[config.mk]
export PLATFORM = asap7
export DESIGN_NAME = wm_mem_ctrl
export DESIGN_NICKNAME = d
export VERILOG_FILES = /design/src/rtl/wm_mem_ctrl.sv
export SDC_FILE = /design/constraint.sdc
export NUM_CORES = 1
export LEC_CHECK = 0
export BUFFER_PORTS_ARGS = -buffer_cell BUFx2_ASAP7_75t_R
export CAP_MARGIN = 20
export CORE_MARGIN = 1
export CORE_UTILIZATION = 34
export CORNER = BC
export DETAILED_ROUTE_END_ITERATION = 16
export PLACE_DENSITY = 0.79
export SLEW_MARGIN = 15
export SYNTH_ARGS = -nofsm -noshare
export SYNTH_HDL_FRONTEND = slang
export SYNTH_SLANG_ARGS = --single-unit
[constraint.sdc]
# times in ps, capacitances in fF
create_clock -name clk -period 240 [get_ports clk]
set_clock_uncertainty 20 [all_clocks]
set_input_delay 12 -clock clk [delete_from_list [all_inputs] [get_ports clk]]
set_output_delay 12 -clock clk [all_outputs]
set_load 3 [all_outputs]
[src/rtl/wm_mem_ctrl.sv]
// Watermark buffer sequencer: preloads one frame of watermark words from the upstream
// stream, then grants DOP-bit symbol reads to the embedder and pulses done/clear at frame end.
module wm_mem_ctrl #(
    parameter int WM_BAND_WIDTH = 128,
    parameter int DOP           = 4,
    parameter int WM_CNT        = 313,
    parameter int FIFO_DEPTH    = 512
) (
    input  logic                     clk,
    input  logic                     rst,
    input  logic                     i_start,
    input  logic                     i_abort,
    input  logic                     i_wm_tvalid,
    input  logic [WM_BAND_WIDTH-1:0] i_wm_tdata,
    output logic                     o_wm_tready,
    output logic [WM_BAND_WIDTH-1:0] o_w_data,
    output logic                     o_wea,
    input  logic                     i_wm_cnt_last,
    input  logic                     i_pix_req,
    output logic                     o_pix_ready,
    output logic                     o_rea,
    output logic                     o_done,
    output logic                     o_busy,
    output logic                     o_err
);

    localparam int TOTAL = WM_CNT * WM_BAND_WIDTH / DOP;
    localparam int WCW   = (WM_CNT > 1) ? $clog2(WM_CNT) : 1;
    localparam int SCW   = (TOTAL > 1) ? $clog2(TOTAL) : 1;
    localparam logic [WCW-1:0] WORD_LAST = WCW'(WM_CNT - 1);
    localparam logic [SCW-1:0] SYM_LAST  = SCW'(TOTAL - 1);

    generate
        if (WM_CNT > FIFO_DEPTH) begin : g_depth_check
            $error("wm_mem_ctrl: WM_CNT exceeds FIFO_DEPTH");
        end
        if ((WM_BAND_WIDTH % DOP) != 0) begin : g_width_check
            $error("wm_mem_ctrl: WM_BAND_WIDTH must be a multiple of DOP");
        end
    endgenerate

    typedef enum logic [1:0] {ST_IDLE, ST_LOAD, ST_EMBED, ST_DONE} state_t;

    state_t         state_reg, state_next;
    logic [WCW-1:0] word_cnt_reg, word_cnt_next;
    logic [SCW-1:0] sym_cnt_reg, sym_cnt_next;
    logic           err_reg, err_next;
    logic           word_last_hit;
    logic           sym_last_hit;

    // Abort masks the handshakes in the same cycle so no write/read slips through.
    assign o_wm_tready   = (state_reg == ST_LOAD) && !i_abort;
    assign o_wea         = i_wm_tvalid && o_wm_tready;
    assign o_w_data      = i_wm_tdata;
    assign o_pix_ready   = (state_reg == ST_EMBED) && !i_abort;
    assign o_rea         = i_pix_req && o_pix_ready;
    assign o_done        = (state_reg == ST_DONE);
    assign o_busy        = (state_reg != ST_IDLE);
    assign o_err         = err_reg;

    assign word_last_hit = o_wea && (word_cnt_reg == WORD_LAST);
    assign sym_last_hit  = o_rea && (sym_cnt_reg == SYM_LAST);

    always_comb begin
        state_next    = state_reg;
        word_cnt_next = word_cnt_reg;
        sym_cnt_next  = sym_cnt_reg;
        case (state_reg)
            ST_IDLE: begin
                if (i_start) begin
                    state_next    = ST_LOAD;
                    word_cnt_next = '0;
                    sym_cnt_next  = '0;
                end
            end
            ST_LOAD: begin
                if (i_abort) begin
                    state_next = ST_DONE;
                end else if (o_wea) begin
                    // Counter returns to zero on the terminal word so it never wraps past it.
                    word_cnt_next = word_last_hit ? '0 : word_cnt_reg + WCW'(1);
                    if (word_last_hit) begin
                        state_next   = ST_EMBED;
                        sym_cnt_next = '0;
                    end
                end
            end
            ST_EMBED: begin
                if (i_abort) begin
                    state_next = ST_DONE;
                end else if (o_rea) begin
                    sym_cnt_next = sym_last_hit ? '0 : sym_cnt_reg + SCW'(1);
                    if (sym_last_hit) begin
                        state_next = ST_DONE;
                    end
                end
            end
            ST_DONE: begin
                state_next    = ST_IDLE;
                word_cnt_next = '0;
                sym_cnt_next  = '0;
            end
            default: begin
                state_next    = ST_IDLE;
                word_cnt_next = '0;
                sym_cnt_next  = '0;
            end
        endcase
    end

    // Sticky protocol error: buffer last-flag mismatch, underrun request, or start while busy.
    always_comb begin
        err_next = err_reg
                 | (i_wm_cnt_last != word_last_hit)
                 | (i_pix_req && ((state_reg == ST_IDLE) || (state_reg == ST_LOAD)))
                 | (i_start && o_busy);
    end

    always_ff @(posedge clk or posedge rst) begin
        if (rst) begin
            state_reg    <= ST_IDLE;
            word_cnt_reg <= '0;
            sym_cnt_reg  <= '0;
            err_reg      <= 1'b0;
        end else begin
            state_reg    <= state_next;
            word_cnt_reg <= word_cnt_next;
            sym_cnt_reg  <= sym_cnt_next;
            err_reg      <= err_next;
        end
    end

endmodule

* After elaboration in Yosys (flattened, before gate mapping)
Index checks and enable logic that the tools add are counted.
** Storage, ports and cells
- Bits of input ports :: 135
- Register bits after elaboration :: 26
- Output and inout port bits :: 135
- Word-level logic and storage cells :: 62
** Cells by class
- Equality and inequality tests :: 16
- Reductions and logical operators :: 16
- Muxes and demuxes :: 21
- Bitwise gates (word level) :: 3
- Add/sub/neg operators :: 2
** Operators with widths (count)
- 2-to-1 mux 14 bit :: 7
- one-hot mux 14 bit (4 select lines) :: 1
- 2-to-1 mux 9 bit :: 4
- one-hot mux 9 bit (3 select lines) :: 1
- adder 14 x 1 -> 14 bit, second input constant :: 1
- == test 14 bit, second input constant :: 1
- 2-to-1 mux 2 bit :: 7
- != test 2 bit, second input constant :: 6
- != test 3 bit, second input constant :: 4
- adder 9 x 1 -> 9 bit, second input constant :: 1
- == test 9 bit, second input constant :: 1
- logical AND 1 bit :: 8
- one-hot mux 2 bit (4 select lines) :: 1
- AND reduction 6 bit :: 1
- AND reduction 5 bit :: 1
- == test 2 bit, second input constant :: 2
- AND reduction 4 bit :: 1
- bitwise OR 1 bit :: 3
- nonzero test 3 bit :: 1
- == test 2 x 1 -> 1 bit, second input constant :: 1
- zero test 2 bit :: 1
- nonzero test 2 bit :: 1
- zero test 1 bit :: 1
- logical OR 1 bit :: 1
- != test 1 bit :: 1

* Depth between registers and ports, before layout
Gate-level depths: netlist of the first run.
- Depth after elaboration :: 8
- Mapped depth :: 8
- Gate-level depth less buffers :: 6

* Least setup slack after synthesis of the first run
No wires, ideal clock.
- Kind :: register to register
- Start :: register word_cnt_reg[4]
- End :: register sym_cnt_reg[3]
- Required time :: 205.4 ps
- Arrival time :: 214.4 ps
- Clock period less this slack :: 249.0 ps
- Cell stages (with the launch flop) :: 8
- Setup slack :: -9.0 ps
- Library setup time :: 14.6 ps
- Buffers on the path :: 1
- Cells stage by stage :: DFFASRHQNx1 > OR3x1 > OR4x1 > OA21x2 > BUFx6f > OR5x1 > XOR2x2 > AND2x2
** Between the ends
- Word-level cells in the longest chain between the ends :: 4
** RTL lines
- start, declared :: line 45 : logic [WCW-1:0] word_cnt_reg, word_cnt_next;
- start signal, assigned :: line 127 : word_cnt_reg <= word_cnt_next;
- == test 9 bit :: line 61 : assign word_last_hit = o_wea && (word_cnt_reg == WORD_LAST);
- logical AND 1 bit :: line 61
- != test 2 bit (no line)
- AND reduction 6 bit (no line)
- end signal, assigned :: line 128 : sym_cnt_reg <= sym_cnt_next;
- end, declared :: line 46 : logic [SCW-1:0] sym_cnt_reg, sym_cnt_next;
No other way between the ends.
A chain may end at the register's enable or synchronous reset.

* Worst setup path in the final report of the first run
- Start :: register state_reg[0]
- End :: register sym_cnt_reg[3]
** Between the ends
- Word-level cells in the longest chain between the ends :: 8
- Elaborated cells between the ends (all ways) :: 21
- Those cells by class :: eq/ne: 9; mux: 4; reduce/logical: 8
** RTL lines
- start, declared :: line 44 : state_t state_reg, state_next;
- start signal, assigned :: line 126 : state_reg <= state_next;
- == test 2 bit :: line 55, 68
- logical AND 1 bit :: line 55 : assign o_pix_ready = (state_reg == ST_EMBED) && !i_abort;
- logical AND 1 bit :: line 56 : assign o_rea = i_pix_req && o_pix_ready;
- logical AND 1 bit :: line 62 : assign sym_last_hit = o_rea && (sym_cnt_reg == SYM_LAST);
- 2-to-1 mux 14 bit :: line 92 : sym_cnt_next = sym_last_hit ? '0 : sym_cnt_reg + SCW'(1);
- 2-to-1 mux 14 bit :: line 91 : end else if (o_rea) begin
- 2-to-1 mux 14 bit :: line 89 : if (i_abort) begin
- one-hot mux 14 bit (4 select lines) :: line 68 : case (state_reg)
Parallel ways exist; a longest one is shown, timed or not. The select of a mux whose other input is x is not followed.

==> summary by stage, run 1 <==
Run status
The flow ran to the end, and the final reports show no timing, DRC or antenna violations.

Floorplanning
The die covers between 100 and 150 um2. The floorplan has 35 rows. The initial core utilization is 0.351. Pin placement for this block handled 270 I/O pins. The core box area is between 90 and 100 um2. The vertical extent of the die is 11.7 um.

The floorplan step set the die width to 11.7 um.

Pwr
The clock network fraction of design power is 0.152. IR analysis of the VDD net gives a maximum drop of about 0.0053 V. For this design the ratio of total power to cell area is 19200 nW/um2.

Of the total power, the share spent switching nets is 0.425. After layout, the design draws a total of 578 uW. The leakage power figure is around 15 nW.

The share of total power dissipated in sequential elements is 0.275. Of the total power, combinational logic draws 0.573. The internal power summed over all cells is roughly 330 uW. For this design the total switching power over the nets is 246 uW.

Critical path
The largest fanout on the critical path is 8. The data arrival time of the worst path is 247 ps. The slowest stage of the critical path belongs to the cell DFFASRHQNx1_ASAP7_75t_R. The setup path with the least slack is of type reg -> reg. The required time reported for the critical path endpoint is between 200 and 250 ps. Traced cell by cell, the critical path runs through BUFx3 > OR4x1 > OA21x2 > OR5x1 > XOR2x2 > AND2x2. The biggest cell delay along the critical path is slightly below 60 ps. The worst setup path is launched from a flip-flop. The endpoint kind of the worst setup timing path is a flip-flop.

Yosys
The leading cell type by number of instances after synthesis is BUFx2_ASAP7_75t_R. Of the post-synthesis cell area, the dominant cell type holds 0.308. The total of flip-flops plus latches after synthesis is 26. In the synthesized netlist the async set-or-reset flop fraction comes to 1.00.

The count of cell types in the netlist is 32. By count the netlist is led by 129 x BUFx2_ASAP7_75t_R, 26 x DFFASRHQNx1_ASAP7_75t_R, 20 x INVx1_ASAP7_75t_R, 12 x AND2x2_ASAP7_75t_R, 11 x AO21x1_ASAP7_75t_R. The synthesis warning total is 1.

The most used flip-flop cell after synthesis is DFFASRHQNx1_ASAP7_75t_R. Yosys attributes the largest share of cell area to DFFASRHQNx1_ASAP7_75t_R 31%, BUFx2_ASAP7_75t_R 29%, AND2x2_ASAP7_75t_R 3.3%, AO21x1_ASAP7_75t_R 3.0%, OAI21x1_ASAP7_75t_R 2.9%. The post-synthesis sequential area ratio is 0.308. The cell taking the most area after synthesis is DFFASRHQNx1_ASAP7_75t_R. The cell count after synthesis is roughly 290. The mean post-synth cell area is 0.112 um2.

The area of the mapped netlist is about 32 um2.

Place
Port buffering added 13 buffers. At the placement stage, the worst setup path has a slack of between 1.5 and 2 ps. Detailed placement ended at an HPWL of between 300 and 400 um. Routability-driven placement finished with a final weighted congestion of 0.544.

Routing
The detailed-router iteration count before antenna repair is 3. The detailed-route DRC error count is 0. The via total after detailed routing is around 2000. The first routing iteration left 44 violations.

Dividing the detail-routed via count by the number of cells gives between 6 and 7. After detailed routing, the average wire length per cell comes to between 1.5 and 2 um. Wires add up to roughly 520 um.

The count of nets left with antenna violations after detail routing is 0.

Job
The number of max-cap violations is 0.

Timing
The count of final hold-check violations is 0. The final number of max-transition violations was 0. Of the available clock period, the critical path in the final layout requires 0.997.

The setup violation total in the final timing report is 0. The minimum setup slack in the final design is ~0.8 ps. Setup repair after global routing could not meet its margin everywhere. The transition time at the pin with the least slew margin is roughly 170 ps. Derived from the worst setup path, the maximum achievable clock frequency is between 4000 and 5000 MHz.

The relative max-transition margin is 0.480. The smallest clock period supported by the final layout is computed as 239 ps.

GRT
In the global route stage, overall resource usage came out at 0.0441. The pin count of the biggest net entering global routing is 27. The wire length of the first global-routing pass is 796 um. The number of global-route vias before repair came to around 1700. The aggregate global routing overflow is 0.

Layout
Summing all flip-flop and latch instances after layout gives between 9 and 10 um2. The fraction of layout instances using a drive strength above 1 is 0.408. The area growth from synthesis to layout is -6.24%. The layout has about 420 filler cells.

The diode insertion count for antenna repair is 0. The final layout contains 369 nets. In the final layout, the multi-input gates occupy approximately 12 um2. The register with the most flip-flops in the layout has 14 of them.

Clocking
The clock slew at the register clock pins of the worst setup and hold paths is 33 ps. The total number of H-tree levels is 1. The clock reaches the later pin of the worst-skew pair after 39 ps. The clock tree from TritonCTS is done. Clock tree synthesis selected as its root buffer the cell BUFx2_ASAP7_75t_R. In this run, CTS created clock tree buffers numbering 3. The clock passes through at most 2 buffers. The clock drives 26 sinks.

Min path
The min-delay analysis places its worst path in the category in -> reg.
==> cells by family (layout without fill, tap and decap cells) <==
family	Yosys count	count (layout)	share of synthesized area
compound gates	33	33	0.118
xor+xnor	8	8	0.0401
buf+inv	154	75	0.338
flops	26	26	0.308
other cells	1	26	0.00137
simple gates	65	65	0.195
==> metrics by stage <==
step	util	setup TNS (ps)	cells	hold slack [ps]	instance area, um2
floorplan	-	-1.53	312	-4.50	33.1
global placement	0.307	0	283	4.06	28.1
detailed placement	0.307	0	283	4.06	28.1
CTS	0.322	0	300	0.126	29.5
global route	0.329	-3.92	303	0.385	30.0
finish	0.329	0	303	0.0225	30.0
==> final cells by class <==
class                   instances  share of cell area
repair buffers                 50               0.134
clock buffers                   4              0.0131
inverters                      21              0.0320
tie cells                      26              0.0379
well taps                      70              0.0680
multi-input cells             106               0.387
flip-flops and latches         26               0.328
==> power groups by stage <==
stage                     sequential (mW)  clock, mW  combinational, mW
after floorplan                     0.159          0              0.324
after global placement              0.162          0              0.290
after detailed placement            0.163          0              0.291
after CTS                           0.158     0.0884              0.310
after global routing                0.161     0.0925              0.346
final                               0.159     0.0876              0.331
==> critical path, delay by kind of cell, from the launching register on <==
family	cells	cell delay (ps)
DFF	1	58
xor gates and xnor gates	1	27
AOI/OAI and AO/OA	1	25
and+or+nand+nor	3	78
buffers and inverters	1	21
==> path summary, 6_finish.rpt <==
check / from / cells after the start / to / slack [ps]
worst max-delay path: state_reg[0] / 6 / sym_cnt_reg[3] / 0.8
worst min-delay path: i_wm_tvalid / 5 / word_cnt_reg[0] / 0.02
worst max register to register: state_reg[0] / 6 / sym_cnt_reg[3] / 0.8
worst min register to register: sym_cnt_reg[6] / 2 / sym_cnt_reg[7] / 35
max in group asynchronous: rst / 3 / sym_cnt_reg[1] / 169
min in group asynchronous: rst / 3 / sym_cnt_reg[9] / 0.4
==> routing by layer <==
layer,routed length [um],track usage,vias up
M3,241,0.0880,130
M5,35,0.0100,58
M2,179,0.0902,989
M6,11,0.0139,0
M4,54,0.0188,153
M1,-,-,674
M7,0,0,-
==> what timing repair did <==
| action | CTS | global route |
|---|---|---|
| endpoints found under the setup margin | 2 | 5 |
| setup buffers | 2 | 3 |
| hold buffers | 11 | 0 |
| pin swaps | 0 | 2 |
| gates resized for setup | 0 | 3 |
| hold endpoints to repair | 30 | 0 |
==> cell usage in the layout, fill, tap and decap left out, types with 3 or more instances in the layout <==
cell and n:
OA211x2_ASAP7_75t_R 4, XNOR2x2_ASAP7_75t_R 4, INVx1_ASAP7_75t_R 19, OA21x2_ASAP7_75t_R 4, AO21x1_ASAP7_75t_R 11, OAI21x1_ASAP7_75t_R 8
NOR2x1_ASAP7_75t_R 6, NAND2x1_ASAP7_75t_R 6, BUFx3_ASAP7_75t_R 26, DFFASRHQNx1_ASAP7_75t_R 26, OR5x1_ASAP7_75t_R 6, AND2x2_ASAP7_75t_R 12
TIEHIx1_ASAP7_75t_R 26, XOR2x2_ASAP7_75t_R 4, OR2x2_ASAP7_75t_R 5, OR4x1_ASAP7_75t_R 4, AND3x1_ASAP7_75t_R 9, BUFx2_ASAP7_75t_R 27
AND5x1_ASAP7_75t_R 3, OR3x1_ASAP7_75t_R 9
Power figures use the tool's default switching activity.
==> run 2: changes to the inputs <==
PLACE_DENSITY = 0.88   (was 0.79)
==> run 2 against run 1 <==
  * The run now ends with hold timing, setup timing unresolved
  * Final cell count up 3.0%
  * Sequential cell count unchanged
  * Wire length down 0.57%
  * Non-clock buffer count up 9
  * Worst hold slack worse by 0.92 ps
  * Sequential power about the same
  * Die area unchanged
  * First-iteration DRC count up 66%
  * Final area up 2.4%
  * Critical endpoint is now sym_cnt_reg[13]
  * Sequential share of layout area down 0.76 points
  * Register-to-register slack worse by 2 ps
  * Largest cell class unchanged
  * Clock power down 2%
==> summary by stage, run 2 (same netlist as run 1, synthesis figures left out) <==
Min path
The class of the tightest hold or removal check is in -> async.

Pwr
The internal power summed over all cells is 368 uW (+11%). The net switching power figure is 255 uW (+3.9%). The power per cell area came to 20300 nW/um2 (+5.4%).

The relative contribution of combinational cells to total power is 0.613 (+0.040). The leakage power figure is 16.1 nW (+4.1%). The overall power consumption is 624 uW (+7.9%). The sequential group share of total power is 0.250 (-0.025). The worst-case vdd ir drop is 0.00365 V (-31%). The clock network fraction of design power came to 0.138 (-0.014). The proportion of total power due to net switching is 0.409 (-0.0158).

Timing
The transition time at the pin with the least slew margin is 171 ps (+4.80 ps). Setup repair after global routing could not meet its margin everywhere. The final number of max-transition violations was 0 (unchanged).

The time the final worst path needs with I/O delays and setup came to 241 ps (+1.52 ps). The relative max-transition margin is 0.465 (-0.0150). The final hold slack was -0.899 ps (-0.922 ps).

The achievable frequency is 4150 MHz (-0.63%). The count of final hold-check violations is 1 (+1). The minimum setup slack in the final design came to -0.724 ps (-1.52 ps).

The setup violation total in the final timing report came to 1 (+1). The final setup TNS came to -0.724 ps (-0.724 ps). The final critical-path share of the clock period is 1.00 (+0.00635).

Critical path
The startpoint identified for the worst register-to-register timing path is sym_cnt_reg[4]. The minimum setup slack among reg-to-reg paths came to -0.7 ps (-2 ps). The worst reg2reg path depth is 5 (-1). The element type at the critical path start is a flip-flop. The capture instance of the worst register-to-register path is sym_cnt_reg[13].

The data arrival time of the worst path is 260 ps (+13 ps). By startpoint and endpoint, the worst setup path is classified as reg -> reg. STA classifies the critical path endpoint as a flip-flop. The largest fanout on the critical path is 7 (-1). The required time reported for the critical path endpoint is 260 ps (+12 ps).

Place
The worst-case setup slack after placement came to 1.76 ps (-0.230 ps). The total placed instance area is 28.2 um2 (+0.31%). The number of I/O port buffers is 13 (unchanged). The number of placed cells counting well taps is 284 (+0.35%). The last weighted congestion value of the routability-driven placer is 0.577 (+6.2%). The final HPWL from detailed placement came to 376 um (-3.2%).

Routing
The wire length after detailed routing was 520 um (-0.57%). The violation count after the first detailed-route iteration is 73 (+66%). The wire length on M4 is 67 um (+24%). The detailed-route DRC error count was 0 (unchanged). The detailed-router iteration count before antenna repair was 3 (unchanged). The per-cell routed wire length is 1.67 um (-3.4%). The via total after detailed routing came to 2062 (+2.9%). The routed length on M3 is 232 um (-3.7%). The count of nets left with antenna violations after detail routing is 0 (unchanged). The average via count per standard cell came to 6.61 (about the same). The wire length on M2 is 173 um (-3.4%).

Layout
The most common library cell in the layout ignoring fill and taps is BUFx3_ASAP7_75t_R. The net total in the final layout came to 378 (+2.4%). The area growth from synthesis to layout is -4.00%. The diode insertion count for antenna repair was 0 (unchanged). The number of flip-flops under the largest register name is 14 (unchanged). The cell area after layout was 30.7 um2 (+2.4%). The fraction of layout instances using a drive strength above 1 came to 0.430 (+0.0220). In the layout the commonest cells are 34 x BUFx3_ASAP7_75t_R, 28 x BUFx2_ASAP7_75t_R, 26 x DFFASRHQNx1_ASAP7_75t_R, 26 x TIEHIx1_ASAP7_75t_R, 19 x INVx1_ASAP7_75t_R. The final core area utilization is 0.337 (+0.00782). The count of non-filler cells in the finished layout is 312 (+3.0%).

Clocking
The worst-case clock buffer depth is 2 (unchanged). TritonCTS built the clock tree. The clock latency reported for the late side of the worst-skew pair was 38 ps (about the same). In this run the clock root is driven by a BUFx2_ASAP7_75t_R. The total number of H-tree levels is 1 (unchanged). The number of clock buffers inserted by TritonCTS is 3 (unchanged).

The clock sink total came to 26 (unchanged). The clock slew at the register clock pins of the worst setup and hold paths is 33 ps (about the same).

Floorplanning
The vertical extent of the die came to 11.7 um (unchanged). The horizontal die dimension came to 11.7 um (unchanged). The top-level I/O count is 270 (unchanged).

The initial core utilization is 0.351 (unchanged). The total die area was 137 um2 (unchanged). The core box area is 91.3 um2 (unchanged). The count of standard-cell rows is 35 (unchanged).

GRT
The number of global-route vias before repair is 1836 (+6.0%). The overall global routing resource usage was 0.0446 (+0.000469). The wire length of the first global-routing pass was 816 um (+2.5%). The pin count of the biggest net entering global routing is 27 (unchanged).

The aggregate global routing overflow is 0 (unchanged).

Run status
The flow ran to the end, but the final reports show violations. The final reports fail on hold timing, setup timing.

Job
The number of max-cap violations was 0 (unchanged).
run 2: final cells by class:
cell class | instances | area, um2
Clock buffer | 4 | 0.394
Inverter | 21 | 0.962
Tie cell | 26 | 1.14
Timing Repair Buffer | 59 | 4.80
Fill cell | 392 | 60.6
Sequential cell | 26 | 9.86
Multi-Input combinational cell | 106 | 11.6
Tap cell | 70 | 2.04
run 2: worst max path at each step:
stage | slack (ps) | end | from | depth (start not counted)
after floorplan | -2 | sym_cnt_reg[3] | word_cnt_reg[4] | 7
after global placement | 5 | o_err | state_reg[0] | 6
after detailed placement | 2 | sym_cnt_reg[3] | state_reg[0] | 6
after CTS | 0.2 | sym_cnt_reg[3] | state_reg[0] | 6
after global routing | -4 | sym_cnt_reg[13] | sym_cnt_reg[4] | 5
final | -0.7 | sym_cnt_reg[13] | sym_cnt_reg[4] | 5
run 2: power groups by stage:
stage | combinational (mW) | clock [mW] | sequential, mW
3_5_place_dp | 0.305 | 0 | 0.162
6_report | 0.382 | 0.0858 | 0.156
4_1_cts | 0.330 | 0.0873 | 0.156
5_1_grt | 0.397 | 0.0909 | 0.157
3_3_place_gp | 0.303 | 0 | 0.161
2_1_floorplan | 0.324 | 0 | 0.159
run 2: metal layers:
metal  share of wire  global-route usage
M3              0.45              0.0866
M7                 0                   0
M2              0.33              0.0886
M4              0.13              0.0170
M5             0.077              0.0201
M6            0.0096              0.0112
run 2: critical path: stages, from the launching register on:
cell and delay (ps):
DFFASRHQNx1_ASAP7_75t_R 50, OR5x1_ASAP7_75t_R 48, OR4x1_ASAP7_75t_R 39, OR3x2_ASAP7_75t_R 36, OR5x1_ASAP7_75t_R 34, AND3x2_ASAP7_75t_R 14
run 2: timing repair:
action | 4_1_cts | 5_1_grt
endpoints found under the hold margin | 32 | 0
gates resized for setup | 0 | 3
endpoints found under the setup margin | 2 | 4
setup buffers | 4 | 8
pin swaps | 1 | 5
hold buffers | 12 | 0
==> run 3: changes to the inputs <==
SKIP_CTS_REPAIR_TIMING = 1   (was not set)
==> run 3 against run 2 <==
  * The run still ends with hold timing, setup timing unresolved
  * Highest routed layer unchanged
  * Sequential power barely moved
  * Final area down 0.66%
  * Clock power decreased by 0.5%
  * Clock-buffer cell count stayed put
  * Critical path depth rose by 1
  * Largest cell class unchanged
==> summary by stage, run 3 (same netlist as run 1, synthesis figures left out) <==
Timing
The relative max-transition margin is 0.467 (+0.00242). The achievable frequency came to 4120 MHz (-0.88%). The final setup TNS is -2.87 ps (-2.14 ps). The setup violation total in the final timing report was 1 (unchanged). The final hold slack is -0.566 ps (+0.333 ps). The final number of max-transition violations is 0 (unchanged). The count of final hold-check violations is 1 (unchanged).

The minimum setup slack in the final design came to -2.87 ps (-2.14 ps). The transition time at the pin with the least slew margin came to 171 ps (-0.774 ps). Setup repair after global routing could not meet its margin everywhere. The time the final worst path needs with I/O delays and setup is 243 ps (+2.14 ps). The final critical-path share of the clock period was 1.01 (+0.00893).

Clocking
The clock latency reported for the late side of the worst-skew pair is 37 ps (about the same). The number of clock buffers inserted by TritonCTS is 3 (unchanged). The clock sink total came to 26 (unchanged). The clock slew at the register clock pins of the worst setup and hold paths is 32 ps (about the same). The root buffer cell chosen for the clock tree is BUFx2_ASAP7_75t_R. TritonCTS built the clock tree.

The total number of H-tree levels is 1 (unchanged). The worst-case clock buffer depth was 2 (unchanged).

Critical path
The capture instance of the worst register-to-register path is sym_cnt_reg[3]. The endpoint kind of the worst setup timing path is a flip-flop. The worst reg2reg path depth is 6 (+1). The critical path in this run is classified as reg -> reg. The largest fanout on the critical path is 7 (unchanged). STA classifies the critical path startpoint as a flip-flop. The required time reported for the critical path endpoint is 246 ps (-14 ps).

The launch point of the worst reg-to-reg path is state_reg[0]. The data arrival time of the worst path came to 249 ps (-12 ps). The minimum setup slack among reg-to-reg paths is -3 ps (-2 ps).

Min path
The tightest min-delay check is of the in -> async type.

Pwr
The worst-case vdd ir drop is 0.00369 V (+1.3%). The clock network fraction of design power is 0.141 (+0.003). The net switching power figure was 251 uW (-1.7%). The relative contribution of combinational cells to total power is 0.600 (-0.013). The internal power summed over all cells is 354 uW (-3.9%). The sequential group share of total power is 0.259 (+0.009). The leakage power figure is 16.0 nW (-0.35%). The power per cell area is 19800 nW/um2 (-2.4%). The proportion of total power due to net switching is 0.415 (+0.00556).

Place
The number of I/O port buffers is 13 (unchanged). The last weighted congestion value of the routability-driven placer is 0.577 (unchanged). The final HPWL from detailed placement is 376 um (unchanged).

Routing
The wire length after detailed routing is 524 um (+0.77%). The detailed-router iteration count before antenna repair is 3 (unchanged). The per-cell routed wire length is 1.70 um (+2.1%). The count of nets left with antenna violations after detail routing was 0 (unchanged). The top layer reached by signal wires is M6. The violation count after the first detailed-route iteration is 58 (-21%). The wire length on M2 is 170 um (-1.7%). The via total after detailed routing is 2030 (-1.6%). The average via count per standard cell is 6.59 (-0.27%). The wire length on M4 is 69 um (+3.0%). The detailed-route DRC error count came to 0 (unchanged).

The routed length on M3 is 243 um (+4.7%).

GRT
The number of global-route vias before repair is 1779 (-3.1%). The wire length of the first global-routing pass is 794 um (-2.7%). The aggregate global routing overflow is 0 (unchanged).

The overall global routing resource usage came to 0.0433 (-0.00124). The pin count of the biggest net entering global routing is 27 (unchanged).

Run status
The run finished, with violations left. The checks that failed: hold timing, setup timing.

Floorplanning
The count of standard-cell rows is 35 (unchanged). The vertical extent of the die is 11.7 um (unchanged). The initial core utilization was 0.351 (unchanged). The horizontal die dimension came to 11.7 um (unchanged). The top-level I/O count is 270 (unchanged). The total die area is 137 um2 (unchanged). The core box area was 91.3 um2 (unchanged).

Layout
Leaving out fill and tap cells, the most frequent cell in the layout is BUFx3_ASAP7_75t_R. In the layout the commonest cells are 31 x BUFx3_ASAP7_75t_R, 27 x BUFx2_ASAP7_75t_R, 26 x DFFASRHQNx1_ASAP7_75t_R, 26 x TIEHIx1_ASAP7_75t_R, 20 x INVx1_ASAP7_75t_R. The layout filler cell count came to 406 (+3.6%).

The diode insertion count for antenna repair is 0 (unchanged). The fraction of layout instances using a drive strength above 1 is 0.416 (-0.0138). The net total in the final layout came to 374 (-1.1%). The number of flip-flops under the largest register name is 14 (unchanged). From synthesis to final layout, the design area changed by -4.64%.

Job
The number of max-cap violations is 0 (unchanged).
-- run 3: stage by stage --
| stage | cell area (um2) | util | worst slack [ps] | instances | total power [mW] |
|---|---|---|---|---|---|
| 6_report | 30.5 | 0.334 | -2.87 | 308 | 0.605 |
| 3_5_place_dp | 28.2 | 0.308 | 1.76 | 284 | 0.467 |
| 2_1_floorplan | 33.1 | - | -1.53 | 312 | 0.483 |
| 4_1_cts | 28.6 | 0.313 | -3.78 | 288 | 0.551 |
| 3_3_place_gp | 28.2 | 0.308 | 4.71 | 284 | 0.464 |
| 5_1_grt | 30.5 | 0.334 | -7.99 | 308 | 0.626 |
-- run 3: layer usage --
layer  global-route usage  up-vias
M1                      -      684
M6                 0.0112        0
M2                 0.0878      984
M3                 0.0812      135
M4                 0.0168      181
M7                      0        -
M5                 0.0213       46
-- run 3: worst max path at each step --
stage / from / endpoint / cells after the start
3_5_place_dp: state_reg[0] / sym_cnt_reg[3] / 6
5_1_grt: state_reg[0] / sym_cnt_reg[3] / 6
3_3_place_gp: state_reg[0] / o_err / 6
2_1_floorplan: word_cnt_reg[4] / sym_cnt_reg[3] / 7
6_report: state_reg[0] / sym_cnt_reg[3] / 6
4_1_cts: state_reg[0] / sym_cnt_reg[3] / 6
-- run 3: power by group through the flow --
stage / sequential, mW / combinational, mW / clock (mW)
finish: 0.157 / 0.363 / 0.0854
global route: 0.158 / 0.377 / 0.0909
floorplan: 0.159 / 0.324 / 0
detailed placement: 0.162 / 0.305 / 0
CTS: 0.158 / 0.306 / 0.0873
global placement: 0.161 / 0.303 / 0
-- run 3: final cells by class --
cell class / count / area [um2] / share of cell area
Multi-Input combinational cell: 106 / 11.7 / 0.383
Sequential cell: 26 / 9.86 / 0.323
Timing Repair Buffer: 55 / 4.46 / 0.146
Tap cell: 70 / 2.04 / 0.0668
Tie cell: 26 / 1.14 / 0.0372
Inverter: 21 / 0.948 / 0.0310
Clock buffer: 4 / 0.394 / 0.0129
-- run 3: critical path: stages (launching register included) --
cell and delay, ps:
DFFASRHQNx1_ASAP7_75t_R 59, INVx3_ASAP7_75t_R 17, AO21x1_ASAP7_75t_R 16, AOI221x1_ASAP7_75t_R 29, OR5x1_ASAP7_75t_R 46, XOR2x2_ASAP7_75t_R 27
AND2x2_ASAP7_75t_R 14
